**src/rtl/abro_n_fsm_if.sv**
```systemverilog
// Event/restart inputs and status outputs of the ABRO-N completion detector.
// The slave modport is the detector's side; the master modport is the environment's side.
interface abro_n_fsm_if #(
    parameter int N_IN  = 2,
    parameter int CNT_W = 8
);
    logic [N_IN-1:0]  ev;
    logic             r;
    logic             o;
    logic [N_IN-1:0]  seen;
    logic [1:0]       state;
    logic [CNT_W-1:0] fire_cnt;
    logic             timeout;

    modport slave (
        input  ev, r,
        output o, seen, state, fire_cnt, timeout
    );

    modport master (
        output ev, r,
        input  o, seen, state, fire_cnt, timeout
    );
endinterface

```
**src/rtl/abro_n_fsm.sv**
```systemverilog
// ABRO-N: pulses o once every N_IN events have been seen in any order, then waits for restart r.
// Define ABRO_TIMEOUT_EN to build the partial-arrival timeout that drops a stale seen mask.
module abro_n_fsm #(
    parameter int N_IN        = 2,
    parameter int CNT_W       = 8,
    parameter int TIMEOUT_CYC = 16
) (
    input  logic          clk,
    input  logic          reset_n,
    abro_n_fsm_if.slave   bus
);
    typedef enum logic [1:0] {
        S_WAIT = 2'b00,
        S_EMIT = 2'b01,
        S_DONE = 2'b10,
        S_BAD  = 2'b11
    } state_t;

    localparam logic [N_IN-1:0] ALL_ONES = '1;

    // Out-of-range parameters elaborate into this marker block so they are easy to spot.
    if (N_IN < 2 || N_IN > 16 || CNT_W < 1 || CNT_W > 16 || TIMEOUT_CYC < 1) begin : g_illegal_params
    end

    state_t           r_state, w_state_nxt;
    logic             r_o, w_o_nxt;
    logic [N_IN-1:0]  r_seen, w_seen_nxt, w_merged;
    logic [CNT_W-1:0] r_fire_cnt, w_fire_cnt_nxt;
    logic             w_wait_hold;
    logic             w_to_fire;

    always_comb begin
        w_state_nxt    = r_state;
        w_o_nxt        = 1'b0;
        w_seen_nxt     = r_seen;
        w_fire_cnt_nxt = r_fire_cnt;
        w_wait_hold    = 1'b0;
        w_merged       = r_seen | bus.ev;
        case (r_state)
            S_WAIT: begin
                if (bus.r) begin
                    w_seen_nxt = '0;
                end else if (w_merged == ALL_ONES) begin
                    w_state_nxt    = S_EMIT;
                    w_o_nxt        = 1'b1;
                    w_seen_nxt     = ALL_ONES;
                    w_fire_cnt_nxt = r_fire_cnt + CNT_W'(1);
                end else begin
                    w_seen_nxt  = w_merged;
                    w_wait_hold = 1'b1;
                end
            end
            S_EMIT: begin
                // A restart here abandons DONE, but the count already taken stands.
                if (bus.r) begin
                    w_state_nxt = S_WAIT;
                    w_seen_nxt  = '0;
                end else begin
                    w_state_nxt = S_DONE;
                end
            end
            S_DONE: begin
                if (bus.r) begin
                    w_state_nxt = S_WAIT;
                    w_seen_nxt  = '0;
                end
            end
            default: begin
                w_state_nxt = S_WAIT;
                w_seen_nxt  = '0;
            end
        endcase
    end

    always_ff @(posedge clk or negedge reset_n) begin
        if (!reset_n) begin
            r_state    <= S_WAIT;
            r_o        <= 1'b0;
            r_seen     <= '0;
            r_fire_cnt <= '0;
        end else begin
            r_state    <= w_state_nxt;
            r_o        <= w_o_nxt;
            r_seen     <= w_to_fire ? '0 : w_seen_nxt;
            r_fire_cnt <= w_fire_cnt_nxt;
        end
    end

`ifdef ABRO_TIMEOUT_EN
    localparam int TO_W = $clog2(TIMEOUT_CYC + 1);

    logic [TO_W-1:0] r_to_cnt, w_to_inc;
    logic            r_timeout;
    logic            w_to_run;

    // The counter ages only a partially filled mask; r and completion never set w_wait_hold.
    assign w_to_run  = w_wait_hold && (r_seen != '0);
    assign w_to_inc  = r_to_cnt + TO_W'(1);
    assign w_to_fire = w_to_run && (w_to_inc == TO_W'(TIMEOUT_CYC));

    always_ff @(posedge clk or negedge reset_n) begin
        if (!reset_n) begin
            r_to_cnt  <= '0;
            r_timeout <= 1'b0;
        end else begin
            r_to_cnt  <= (w_to_run && !w_to_fire) ? w_to_inc : '0;
            r_timeout <= w_to_fire;
        end
    end

    assign bus.timeout = r_timeout;
`else
    assign w_to_fire   = 1'b0;
    assign bus.timeout = 1'b0;
`endif

    assign bus.o        = r_o;
    assign bus.seen     = r_seen;
    assign bus.state    = r_state;
    assign bus.fire_cnt = r_fire_cnt;
endmodule

```
**src/flat_wrapper.sv**
```systemverilog
// flat-port wrapper written by rule: the top's interface ports become plain ports
module abro_n_fsm_flat 
#(
    parameter int N_IN        = 2,
    parameter int CNT_W       = 8,
    parameter int TIMEOUT_CYC = 16
)
  (clk, reset_n, bus_ev, bus_r, bus_o, bus_seen, bus_state, bus_fire_cnt, bus_timeout);
  abro_n_fsm_if #(.N_IN(N_IN), .CNT_W(CNT_W)) bus_i ();
  input  logic clk;
  input  logic reset_n;
  input wire logic [$bits(bus_i.ev)-1:0] bus_ev;
  input wire logic [$bits(bus_i.r)-1:0] bus_r;
  output wire logic [$bits(bus_i.o)-1:0] bus_o;
  output wire logic [$bits(bus_i.seen)-1:0] bus_seen;
  output wire logic [$bits(bus_i.state)-1:0] bus_state;
  output wire logic [$bits(bus_i.fire_cnt)-1:0] bus_fire_cnt;
  output wire logic [$bits(bus_i.timeout)-1:0] bus_timeout;
  assign bus_i.ev = bus_ev;
  assign bus_i.r = bus_r;
  assign bus_o = bus_i.o;
  assign bus_seen = bus_i.seen;
  assign bus_state = bus_i.state;
  assign bus_fire_cnt = bus_i.fire_cnt;
  assign bus_timeout = bus_i.timeout;
  abro_n_fsm #(.N_IN(N_IN), .CNT_W(CNT_W), .TIMEOUT_CYC(TIMEOUT_CYC)) u_core (.clk(clk), .reset_n(reset_n), .bus(bus_i));
endmodule
```
**config.mk**
```make
export PLATFORM = asap7
export DESIGN_NAME = abro_n_fsm_flat
export DESIGN_NICKNAME = d
export VERILOG_FILES = /design/src/rtl/abro_n_fsm_if.sv /design/src/rtl/abro_n_fsm.sv /design/src/flat_wrapper.sv
export SDC_FILE = /design/constraint.sdc
export NUM_CORES = 1
export LEC_CHECK = 0
export BUFFER_PORTS_ARGS = -buffer_cell BUFx2_ASAP7_75t_R
export CORE_MARGIN = 2
export CORE_UTILIZATION = 48
export CORNER = BC
export CTS_CLUSTER_DIAMETER = 30
export DETAILED_ROUTE_END_ITERATION = 10
export PLACE_DENSITY = 0.76
export SLEW_MARGIN = 20
export SYNTH_ARGS = -nofsm -noshare
export SYNTH_HDL_FRONTEND = slang
export SYNTH_SLANG_ARGS = --single-unit
```
**constraint.sdc**
```tcl
# times in ps, capacitances in fF
create_clock -name clk -period 515 [get_ports clk]
set_clock_uncertainty 15 [all_clocks]
set_input_delay 77.25 -clock clk [delete_from_list [all_inputs] [get_ports clk]]
set_output_delay 77.25 -clock clk [all_outputs]
set_load 1 [all_outputs]
```
* Word-level counts from Yosys, hierarchy flattened
Cells that the tools add are included.
Word-level totals: word-level logic and storage cells 29, register bits 13
Cells by class: $add $sub $neg 1, equal/unequal tests 7, reductions and logical operators 4, multiplexer cells 11, bitwise operators 2
Operator list (number):
- 2-bit two-way mux | 6
- 8-bit by 1-bit adder with 8-bit output (second input constant) | 1
- 2-bit one-hot mux with 3 select lines | 1
- 3-bit AND reduction | 2
- 2-bit == test (second input constant) | 2
- 2-bit by 1-bit != test with 1-bit output (second input constant) | 2
- 2-bit != test (second input constant) | 2
- 2-bit one-hot mux with 2 select lines | 1
- 1-bit two-way mux | 3
- 2-bit by 1-bit == test with 1-bit output (second input constant) | 1
- 2-bit logical NOT | 1
- 2-bit bitwise OR | 1
- 2-bit OR reduction | 1
- 1-bit NOT | 1

* Longest topological paths before layout
Gate-level depths: netlist of the first run.
word-level depth 5, mapped depth 6

* Least setup slack after synthesis of the first run
OpenSTA, ideal clock, no wires.
path type input -> register, start point in bus_r, end point reg u_core.r_fire_cnt[4], in the netlist u_core.bus.fire_cnt[4], slack 316.6 ps, arrival time 168.7 ps, data required time 485.3 ps, cell stages on the path 5, buffers on the path 0, cell sequence INVx1 -> AND3x1 -> NAND2x2 -> OR3x1 -> XNOR2x2
Between the ends: word-level cells in the longest chain between the ends 2
Ends and longest elaborated chain:
- start, declared | RTL line flat_wrapper.sv:13 | input wire logic [$bits(bus_i.r)-1:0] bus_r;
- 1-bit NOT (no source line)
- 3-bit AND reduction (no source line)
- end signal, assigned | RTL line abro_n_fsm.sv:85 | r_fire_cnt <= w_fire_cnt_nxt;
- end, declared | RTL line abro_n_fsm.sv:28 | logic [CNT_W-1:0] r_fire_cnt, w_fire_cnt_nxt;
Every way passes these cells. A chain may end at the register's enable or synchronous reset.

* Final worst setup path of the first run
start point reg u_core.r_state[1], in the netlist u_core.bus.state[1], end point out bus_state[1]
RTL lines:
- start, declared | RTL line abro_n_fsm.sv:25 | state_t r_state, w_state_nxt;
- start signal, assigned | RTL line abro_n_fsm.sv:82 | r_state <= w_state_nxt;
- end, declared | RTL line flat_wrapper.sv:16 | output wire logic [$bits(bus_i.state)-1:0] bus_state;
No word-level cell between the ends.

==> impl_summary.log, run 1 <==
INFO  metric core_area = 17.3 um^2
INFO  metric final.setup.worst_slack = 308 ps
INFO  metric routed_wl = 154 um
INFO  metric ys_async_sr_fraction = 1.00
INFO  metric achievable-frequency = 4840 MHz
INFO  metric grt_start_max_net_pins = 14
INFO  metric list_of_cells_traversed_by_the_critical_path = INVx1 -> BUFx2
INFO  metric mapped_area = slightly above 9 um^2
INFO  metric netlist.top_cell.by_area = DFFASRHQNx1_ASAP7_75t_R
INFO  metric layout_worst_path_cycle_share = 0.402
INFO  metric insertion_delay = about 31 ps
INFO  metric grt_pass1_vias = approximately 570
INFO  metric detail_route.vias_per_cell = 4.77
INFO  metric h-tree-depth = 1
INFO  metric chipHeight = 8.36 um
INFO  metric detail-route-antenna-nets = 0
INFO  metric status = completed
INFO  metric standard_cell_rows = 15
INFO  metric ys_seq_area_frac = 0.540
INFO  metric timing_worst_slew_pin_value = approximately 42 ps
INFO  metric leakage = 0.00548 uW
INFO  metric synth.top_cell.area_share = 0.540
INFO  metric slowest_delay = 58 ps
INFO  metric start_util = 0.528
INFO  metric largest_buffer_count_on_any_clock_path = 2
INFO  metric worst_path_dominant_cell_family = flip-flops
INFO  metric synth_top_cells_by_area = DFFASRHQNx1_ASAP7_75t_R 54%, XNOR2x1_ASAP7_75t_R 7.7%, INVx1_ASAP7_75t_R 6.2%, AND2x2_ASAP7_75t_R 4.8%, XNOR2x2_ASAP7_75t_R 3.5%
INFO  metric dpl.hpwl = 128 um
INFO  metric cts_setup_buffers = 0
INFO  metric master_of_the_slowest_instance_on_the_critical_path = DFFASRHQNx1_ASAP7_75t_R
INFO  metric postCtsResizedCells = 0
INFO  metric port_buffers = 17
INFO  metric gp_congestion = about 0.51
INFO  metric total_global_routing_track_utilization = 0.0298
INFO  metric drv_cap = 0
INFO  metric globalRouteOverflowTotal = 0
INFO  metric report.power.total = 144 uW
INFO  metric critical_path_arrival = 115 ps
INFO  metric detail_route.drc_violations = 0
INFO  metric antenna_cells_inserted = 0
INFO  metric hold_slack = 26.7 ps
INFO  metric grt_setup_unrepaired = false
INFO  metric avgSynthCellArea = 0.152 um^2
INFO  metric power_per_cell_area = 11900 nW/um^2
INFO  metric detail_route.iter0.violations = 12
INFO  metric synth_flop_cell = DFFASRHQNx1_ASAP7_75t_R
INFO  metric placement.setup.worst_slack = 300 ps
INFO  metric setup-violations-final = 0
INFO  metric layout.filler_cells = 110
INFO  metric timing.critical_path.required = approximately 420 ps
INFO  metric hold_viol_final = 0
INFO  metric final_layout_size_suffix_gt1_frac = 0.391
INFO  metric crit_start = u_core.bus.state[1]
INFO  metric die_x = 8.36 um
INFO  metric syn_inst = 60
INFO  metric max_slew_margin = 0.870
INFO  metric grt_first_pass_wirelength = 257 um
INFO  metric ir_worst_vdd = 2.68 mV
INFO  metric synth.lib_cells_used.distinct = 20
INFO  metric launching_element_type_of_the_critical_path = flip-flop
INFO  metric clkSinkCount = 13
INFO  metric worstSetupEndpointType = output pin
INFO  metric timing_worst_setup_path_type = reg2out
INFO  metric min_path_type = reg2reg
INFO  metric yosysWarnings = 1
INFO  metric synth_common_cells = 13 x DFFASRHQNx1_ASAP7_75t_R, 13 x INVx1_ASAP7_75t_R, 5 x AND2x2_ASAP7_75t_R
INFO  metric clockRootBuffer = BUFx2_ASAP7_75t_R
INFO  metric worst-path-buf-inv = 2
INFO  metric tritoncts = built
INFO  metric cts-buffers-inserted = 3
INFO  metric io-pin-count = 19
INFO  metric areaGrowthSynthToFinish = 33.1%
INFO  metric routedWlPerCell = between 1 and 1.5 um
INFO  metric worst-path-max-fanout = 7
INFO  metric finalSetupTns = 0 ps
INFO  metric detailroute.via_count = 582
INFO  metric detailedRoute.firstPassIterationCount = 2
INFO  metric critical_path.reg2reg.startpoint = u_core.bus.fire_cnt[0]
INFO  metric yosys_register_bits = 13
INFO  metric layout_min_cycle_time = 207 ps
INFO  metric post_cts_hold_buffer_count = 0
INFO  metric slew_violations = 0
INFO  metric timing.hold.worst.start = u_core.bus.fire_cnt[7]
INFO  metric final_net_count = 98
INFO  metric total_die_area = around 70 um^2
INFO  metric clkTransAtPathRegs = 19 ps
-- registers in the layout, summed over array words and instances, names as in the netlist --
register,count
u_core.bus.seen,2
u_core.bus.o,1
u_core.bus.state,2
u_core.bus.fire_cnt,8
-- per-stage QoR --
stage | std cells | cell area [um^2] | utilization
finish | 122 | 12.1 | 0.703
CTS | 122 | 12.1 | 0.703
global route | 122 | 12.1 | 0.703
floorplan | 72 | 9.65 | -
detailed placement | 118 | 11.7 | 0.677
global placement | 118 | 11.7 | 0.677
-- final cells by class --
class,instances,area [um^2],share of cell area
Tie cell,14,0.612,0.0504
Tap cell,30,0.875,0.0720
Inverter,16,0.744,0.0612
Multi-Input combinational cell,28,3.30,0.271
Clock buffer,4,0.452,0.0372
Timing Repair Buffer,17,1.24,0.102
Sequential cell,13,4.93,0.406
-- power by group --
part           internal (uW)  switching [uW]  leakage, uW
clock                   20.9            12.9     0.000359
sequential              47.3            10.5      0.00144
combinational           29.5            23.1      0.00368
total                   97.6            46.5      0.00548
-- final timing paths --
check	endpoint	slack (ps)	cells after the start
worst max-delay path	bus_state[1]	308	2
worst min-delay path	u_core.bus.fire_cnt[7]	27	2
worst max register to register	u_core.bus.fire_cnt[7]	336	4
worst min register to register	u_core.bus.fire_cnt[7]	27	2
max in group asynchronous	u_core.bus.seen[1]	443	1
min in group asynchronous	u_core.bus.fire_cnt[5]	31	1
-- worst min-delay path, delay by kind of cell (launching register included) --
family	cells	cell delay (ps)
buf+inv	1	9
xor+xnor	1	7
flops	1	39
-- placed cells by master (no fill, tap or decap), types with 2 or more instances in the layout --
cell type and n:
AO21x1_ASAP7_75t_R 3, OR3x1_ASAP7_75t_R 3, AO22x1_ASAP7_75t_R 2, XNOR2x1_ASAP7_75t_R 4, DFFASRHQNx1_ASAP7_75t_R 13, OR4x1_ASAP7_75t_R 2, XNOR2x2_ASAP7_75t_R 2, TIEHIx1_ASAP7_75t_R 13
INVx2_ASAP7_75t_R 3, INVx1_ASAP7_75t_R 13, BUFx2_ASAP7_75t_R 20, AND2x2_ASAP7_75t_R 5
-- per-layer routing --
layer | track usage | routed length, um
M7 | 0 | 0
M2 | 0.0593 | 60
M3 | 0.0536 | 67
M4 | 0.0137 | 15
M5 | 0.0211 | 11
M6 | 0 | 0
-- cell families (layout without fill, tap and decap cells) --
kind of cell,count (synthesis),in the layout,synth area share
AOI/OAI and AO/OA,7,7,0.0863
xor gates and xnor gates,7,7,0.129
and+or+nand+nor,14,14,0.145
other,2,14,0.00958
DFF,13,13,0.540
buffers and inverters,17,37,0.0895
No activity file was read; power rests on OpenSTA's default activity.
==> inputs of run 2 (changes only) <==
==> constraint.sdc (replaced) <==
# times in ps, capacitances in fF
create_clock -name clk -period 200 [get_ports clk]
set_clock_uncertainty 15 [all_clocks]
set_input_delay 30 -clock clk [delete_from_list [all_inputs] [get_ports clk]]
set_output_delay 30 -clock clk [all_outputs]
set_load 1 [all_outputs]
==> run 2 against run 1 <==
Total power increased by 140%. Largest cell class unchanged. Highest routed layer unchanged. Flip-flop and latch count stayed put. Critical path depth up 2.
==> impl_summary.log, run 2 (synthesis gave the netlist of run 1 again) <==
INFO  metric grt_first_pass_wirelength = 263 um (was 257 um)
INFO  metric final_common_cell = BUFx2_ASAP7_75t_R (unchanged)
INFO  metric place_area = 11.8 um^2 (was 11.7 um^2)
INFO  metric io-pin-count = 19 (unchanged)
INFO  metric master_of_the_slowest_instance_on_the_critical_path = DFFASRHQNx1_ASAP7_75t_R (unchanged)
INFO  metric standard_cell_rows = 15 (unchanged)
INFO  metric detail_route.drc_violations = 0 (unchanged)
INFO  metric setup-violations-final = 0 (unchanged)
INFO  metric routed_wl = 149 um (was 154 um)
INFO  metric hold_viol_final = 0 (unchanged)
INFO  metric critical_path_arrival = 180 ps (was 115 ps)
INFO  metric routedWlPerCell = 1.19 um (was 1.26 um)
INFO  metric min_path_type = in2reg (was reg2reg)
INFO  metric globalRouteOverflowTotal = 0 (unchanged)
INFO  metric list_of_cells_traversed_by_the_critical_path = OR3x2 -> OR4x1 -> OR3x1 -> XNOR2x1 (was INVx1 -> BUFx2)
INFO  metric insertion_delay = 30 ps (was 31 ps)
INFO  metric slowest_delay = 52 ps (was 58 ps)
INFO  metric grt_setup_unrepaired = false (unchanged)
INFO  metric die_x = 8.36 um (unchanged)
INFO  metric detailedRoute.firstPassIterationCount = 2 (unchanged)
INFO  metric post-route-util = 0.707 (was 0.703)
INFO  metric dpl.hpwl = 127 um (was 128 um)
INFO  metric port_buffers = 17 (unchanged)
INFO  metric grt_start_max_net_pins = 14 (unchanged)
INFO  metric timing_worst_setup_path_type = reg2reg (was reg2out)
INFO  metric detail_route.vias_per_cell = 4.84 (was 4.77)
INFO  metric sw_frac_of_total = 0.341 (was 0.323)
INFO  metric finalSetupTns = 0 ps (unchanged)
INFO  metric total_global_routing_track_utilization = 0.0297 (was 0.0298)
INFO  metric detail_route.iter0.violations = 8 (was 12)
INFO  metric final-instance-count-excl-fill = 125 (was 122)
INFO  metric stdcell_area = 12.2 um^2 (was 12.1 um^2)
INFO  metric chipHeight = 8.36 um (unchanged)
INFO  metric layout_worst_path_cycle_share = 0.883
INFO  metric start_util = 0.528 (unchanged)
INFO  metric m4_demand_to_capacity_share_in_global_routing = 0.0173 (was 0.0137)
INFO  metric total_die_area = 69.9 um^2 (unchanged)
INFO  metric cts_setup_buffers = 0 (unchanged)
INFO  metric launching_element_type_of_the_critical_path = flip-flop (unchanged)
INFO  metric timing.critical_path.required = 203 ps (was 423 ps)
INFO  metric areaGrowthSynthToFinish = 33.9% (was 33.1%)
INFO  metric cts-buffers-inserted = 3 (unchanged)
INFO  metric final_net_count = 101 (was 98)
INFO  metric numPlacedInstances = 119 (was 118)
INFO  metric power_per_cell_area = 28100 nW/um^2 (was 11900 nW/um^2)
INFO  metric antenna_cells_inserted = 0 (unchanged)
INFO  metric gp_congestion = 0.530 (was 0.511)
INFO  metric power.combinational.fraction = 0.405 (was 0.365)
INFO  metric core_area = 17.3 um^2 (unchanged)
INFO  metric final.setup.worst_slack = 23.5 ps (was 308 ps)
INFO  metric gr-max-usage-layer = M2 (unchanged)
INFO  metric number_of_flip_flops_in_the_largest_register = 8 (unchanged)
INFO  metric drv_cap = 0 (unchanged)
INFO  metric sequentialPowerShare = 0.429 (was 0.401)
INFO  metric final_layout_size_suffix_gt1_frac = 0.411 (was 0.391)
INFO  metric placement.setup.worst_slack = 25.6 ps (was 300 ps)
INFO  metric clkSinkCount = 13 (unchanged)
INFO  metric use_m2 = 0.0583 (was 0.0593)
INFO  metric h-tree-depth = 1 (unchanged)
INFO  metric total_switching_power = 117 uW (was 46.5 uW)
INFO  metric tritoncts = built (unchanged)
INFO  metric ir_worst_vdd = 6.12 mV (was 2.68 mV)
INFO  metric leakage = 0.00551 uW (was 0.00548 uW)
INFO  metric achievable-frequency = roughly 5700 MHz
INFO  metric layout_min_cycle_time = 177 ps
INFO  metric worst-path-max-fanout = 4 (was 7)
INFO  metric clockRootBuffer = BUFx2_ASAP7_75t_R (unchanged)
INFO  metric worstSetupEndpointType = flip-flop (was output pin)
INFO  metric largest_buffer_count_on_any_clock_path = 2 (unchanged)
INFO  metric detail-route-antenna-nets = 0 (unchanged)
INFO  metric grt_pass1_vias = 612 (was 572)
INFO  metric timing_worst_slew_pin_value = 41.5 ps (was 41.7 ps)
INFO  metric clock_power_share = 0.166 (was 0.235)
INFO  metric detailroute.via_count = 605 (was 582)
INFO  metric max_slew_margin = 0.870 (about the same)
INFO  metric status = completed (unchanged)
INFO  metric gr_layer_usage_m3 = 0.0545 (was 0.0536)
INFO  metric internal_portion_of_total_power = 226 uW (was 97.6 uW)
INFO  metric clkTransAtPathRegs = 18 ps (was 19 ps)
INFO  metric most-common-layout-cells = 23 x BUFx2_ASAP7_75t_R, 13 x INVx1_ASAP7_75t_R, 13 x DFFASRHQNx1_ASAP7_75t_R, 13 x TIEHIx1_ASAP7_75t_R, 5 x AND2x2_ASAP7_75t_R (was 20 x BUFx2_ASAP7_75t_R, 13 x INVx1_ASAP7_75t_R, 13 x DFFASRHQNx1_ASAP7_75t_R, 13 x TIEHIx1_ASAP7_75t_R, 5 x AND2x2_ASAP7_75t_R)
INFO  metric slew_violations = 0 (unchanged)
-- run 2: changes by cell type in the layout (fill, tap and decap cells not counted) --
cell / change
BUFx12_ASAP7_75t_R: -1
BUFx2_ASAP7_75t_R: +3
BUFx3_ASAP7_75t_R: +1
-- run 2: final timing paths --
kind | cells after the start | start | slack, ps | endpoint
max | 4 | u_core.bus.fire_cnt[0] | 23 | u_core.bus.fire_cnt[7]
min | 3 | bus_r | 6 | u_core.bus.seen[0]
max reg2reg | 4 | u_core.bus.fire_cnt[0] | 23 | u_core.bus.fire_cnt[7]
min reg2reg | 2 | u_core.bus.fire_cnt[7] | 27 | u_core.bus.fire_cnt[7]
max in group asynchronous | 3 | reset_n | 149 | u_core.bus.state[1]
min in group asynchronous | 3 | reset_n | 8 | u_core.bus.fire_cnt[6]
-- run 2: layout make-up --
cell class | count | area [um^2]
Inverter | 16 | 0.744
Multi-Input combinational cell | 28 | 3.30
Tap cell | 30 | 0.875
Timing Repair Buffer | 20 | 1.47
Fill cell | 98 | 5.06
Tie cell | 14 | 0.612
Sequential cell | 13 | 4.93
Clock buffer | 4 | 0.292
-- run 2: repair_timing --
action / in CTS / in global routing
endpoints found under the setup margin: 0 / 0
resized for setup: 0 / 0
hold buffers: 2 / 0
endpoints found under the hold margin: 13 / 0
-- run 2: per-stage QoR --
| step | hold slack, ps | total power (uW) |
|---|---|---|
| CTS | 5.85 | 346 |
| floorplan | -1.90 | 243 |
| global route | 5.66 | 357 |
| global placement | 19.7 | 288 |
| detailed placement | 19.7 | 289 |
| finish | 6.05 | 344 |
-- run 2: power groups by stage --
stage / clock network, uW / registers [uW] / logic, uW
floorplan: 0 / 148 / 95.3
global placement: 0 / 149 / 139
detailed placement: 0 / 149 / 140
CTS: 56.9 / 147 / 142
global route: 60.6 / 149 / 147
finish: 57.0 / 147 / 139
-- run 2: per-layer routing --
layer | wire length [um] | share of wire
M3 | 68 | 0.46
M5 | 7 | 0.047
M6 | 0 | 0
M7 | 0 | 0
M4 | 19 | 0.13
M2 | 54 | 0.36
-- run 2: worst max-delay path: cells and delay by family, from the launching register on --
family / cells / cell delay, ps
xor+xnor: 1 / 9
flops: 1 / 52
simple gates: 3 / 88
==> inputs of run 3 (changes only) <==
--- a/config.mk
+++ b/config.mk
@@ -6,7 +6,6 @@
 export NUM_CORES = 1
 export LEC_CHECK = 0
 export BUFFER_PORTS_ARGS = -buffer_cell BUFx2_ASAP7_75t_R
-export CORE_MARGIN = 2
 export CORE_UTILIZATION = 48
 export CORNER = BC
 export CTS_CLUSTER_DIAMETER = 30
==> run 3 against run 2 <==
Critical endpoint unchanged. Utilization down 0.88 points. Critical path depth unchanged. Highest routed layer unchanged. Register-to-register slack about the same. Sequential power about the same. Cell count unchanged. Global-route usage up 1.6 points. Via count down 4.5%. Clock power up 2%.
==> impl_summary.log, run 3 (synthesis gave the netlist of run 1 again) <==
INFO  metric worstSetupEndpointType = flip-flop (unchanged)
INFO  metric layout.filler_cells = 96 (was 98)
INFO  metric grt_pass1_vias = 551 (was 612)
INFO  metric core_area = 17.5 um^2 (was 17.3 um^2)
INFO  metric final_layout_size_suffix_gt1_frac = 0.411 (unchanged)
INFO  metric grt_start_max_net_pins = 14 (unchanged)
INFO  metric launching_element_type_of_the_critical_path = flip-flop (unchanged)
INFO  metric start_util = 0.522 (was 0.528)
INFO  metric areaGrowthSynthToFinish = 33.9% (unchanged)
INFO  metric sequentialPowerShare = 0.430 (was 0.429)
INFO  metric cts_setup_buffers = 0 (unchanged)
INFO  metric stdcell_area = 12.2 um^2 (unchanged)
INFO  metric clock_power_share = 0.169 (was 0.166)
INFO  metric clkTransAtPathRegs = 17 ps (was 18 ps)
INFO  metric multi_input_gate_area = 3.30 um^2 (unchanged)
INFO  metric hold_slack = 5.43 ps (was 6.05 ps)
INFO  metric power.combinational.fraction = 0.400 (was 0.405)
INFO  metric status = completed (unchanged)
INFO  metric total_global_routing_track_utilization = 0.0461 (was 0.0297)
INFO  metric tritoncts = built (unchanged)
INFO  metric dpl.hpwl = 111 um (was 127 um)
INFO  metric min_path_type = in2reg (unchanged)
INFO  metric clkSinkCount = 13 (unchanged)
INFO  metric power_per_cell_area = 28100 nW/um^2 (about the same)
INFO  metric gp_congestion = 0.499 (was 0.530)
INFO  metric globalRouteOverflowTotal = 0 (unchanged)
INFO  metric internal_portion_of_total_power = 226 uW (about the same)
INFO  metric grt_first_pass_wirelength = 230 um (was 263 um)
INFO  metric timing_worst_setup_path_type = reg2reg (unchanged)
INFO  metric io-pin-count = 19 (unchanged)
INFO  metric clockRootBuffer = BUFx2_ASAP7_75t_R (unchanged)
INFO  metric grt_setup_unrepaired = false (unchanged)
INFO  metric layout_worst_path_cycle_share = 0.889 (was 0.883)
INFO  metric sw_frac_of_total = 0.341 (about the same)
INFO  metric place_area = 11.8 um^2 (unchanged)
INFO  metric detail_route.iter0.violations = 9 (was 8)
INFO  metric cts-buffers-inserted = 3 (unchanged)
INFO  metric leakage = 0.00551 uW (unchanged)
INFO  metric number_of_flip_flops_in_the_largest_register = 8 (unchanged)
INFO  metric detail-route-antenna-nets = 0 (unchanged)
INFO  metric detailroute.via_count = 578 (was 605)
INFO  metric max_slew_margin = 0.874 (was 0.870)
INFO  metric insertion_delay = 31 ps (was 30 ps)
INFO  metric setup-violations-final = 0 (unchanged)
INFO  metric total_switching_power = 117 uW (about the same)
INFO  metric worst-path-max-fanout = 4 (unchanged)
INFO  metric routedWlPerCell = 1.08 um (was 1.19 um)
INFO  metric final_common_cell = BUFx2_ASAP7_75t_R (unchanged)
INFO  metric final_net_count = 101 (unchanged)
INFO  metric total_die_area = 40.4 um^2 (was 69.9 um^2)
INFO  metric achievable-frequency = 5620 MHz (was 5670 MHz)
INFO  metric largest_buffer_count_on_any_clock_path = 2 (unchanged)
INFO  metric standard_cell_rows = 15 (unchanged)
INFO  metric slew_violations = 0 (unchanged)
INFO  metric postCtsResizedCells = 0 (unchanged)
INFO  metric ir_worst_vdd = 5.74 mV (was 6.12 mV)
INFO  metric chipHeight = 6.36 um (was 8.36 um)
INFO  metric detail_route.vias_per_cell = 4.62 (was 4.84)
INFO  metric port_buffers = 17 (unchanged)
INFO  metric antenna_cells_inserted = 0 (unchanged)
INFO  metric timing_worst_slew_pin_value = 40.2 ps (was 41.5 ps)
INFO  metric h-tree-depth = 1 (unchanged)
INFO  metric critical_path_arrival = 180 ps (about the same)
INFO  metric layout.area.seq = 4.93 um^2 (unchanged)
INFO  metric detailedRoute.firstPassIterationCount = 2 (unchanged)
INFO  metric most-common-layout-cells = 23 x BUFx2_ASAP7_75t_R, 13 x INVx1_ASAP7_75t_R, 13 x DFFASRHQNx1_ASAP7_75t_R, 13 x TIEHIx1_ASAP7_75t_R, 5 x AND2x2_ASAP7_75t_R (unchanged)
INFO  metric timing.critical_path.required = 202 ps (was 203 ps)
INFO  metric layout_min_cycle_time = 178 ps (was 177 ps)
INFO  metric finalSetupTns = 0 ps (unchanged)
INFO  metric routed_wl = 135 um (was 149 um)
INFO  metric die_x = 6.36 um (was 8.36 um)
INFO  metric drv_cap = 0 (unchanged)
INFO  metric hold_viol_final = 0 (unchanged)
INFO  metric detail_route.drc_violations = 0 (unchanged)
==> run 3: cell counts in the layout (fill, tap and decap cells not counted) <==
No cell type changed its count.
==> run 3: critical path, stage by stage (launching register included) <==
cell,delay (ps)
DFFASRHQNx1_ASAP7_75t_R,52
OR3x2_ASAP7_75t_R,33
OR4x1_ASAP7_75t_R,29
OR3x1_ASAP7_75t_R,25
XNOR2x1_ASAP7_75t_R,10
==> run 3: final timing paths <==
check / start / endpoint / slack [ps] / depth (start not counted)
max: u_core.bus.fire_cnt[0] / u_core.bus.fire_cnt[7] / 22 / 4
min: bus_r / u_core.bus.seen[1] / 5 / 3
max reg2reg: u_core.bus.fire_cnt[0] / u_core.bus.fire_cnt[7] / 22 / 4
min reg2reg: u_core.bus.fire_cnt[7] / u_core.bus.fire_cnt[7] / 28 / 2
max in group asynchronous: reset_n / u_core.bus.fire_cnt[3] / 152 / 3
min in group asynchronous: reset_n / u_core.bus.fire_cnt[2] / 8 / 3
==> run 3: per-stage QoR <==
step	total power [uW]	util	cells	setup slack, ps
after floorplan	243	-	72	29.5
after global placement	285	0.673	119	28.0
after detailed placement	287	0.673	119	24.7
after CTS	344	0.698	125	21.4
after global routing	356	0.698	125	18.3
final	343	0.698	125	22.2
==> run 3: final cells by class <==
type,count,area share
clock buffer,4,0.0239
inverter,16,0.0609
multi-input combinational,28,0.270
sequential,13,0.403
tap,30,0.0716
tie,14,0.0501
timing repair buffer,20,0.121
==> run 3: layer usage <==
metal	vias to the layer above	GRT usage	routed length, um
M6	0	0	0
M7	-	0	0
M1	231	-	-
M4	15	0.0245	12
M3	38	0.0729	60
M2	294	0.101	50
M5	0	0.0334	11
==> run 3: what timing repair did <==
| item | CTS | global route |
|---|---|---|
| endpoints found under the hold margin | 13 | 0 |
| endpoints found under the setup margin | 0 | 0 |
| hold buffers | 2 | 0 |
==> run 3: power by group through the flow <==
| stage | Sequential (uW) | Clock, uW | Combinational (uW) |
|---|---|---|---|
| after floorplan | 148 | 0 | 95.3 |
| after global placement | 149 | 0 | 136 |
| after detailed placement | 150 | 0 | 137 |
| after CTS | 148 | 57.8 | 139 |
| after global routing | 150 | 61.3 | 145 |
| final | 148 | 58.1 | 137 |
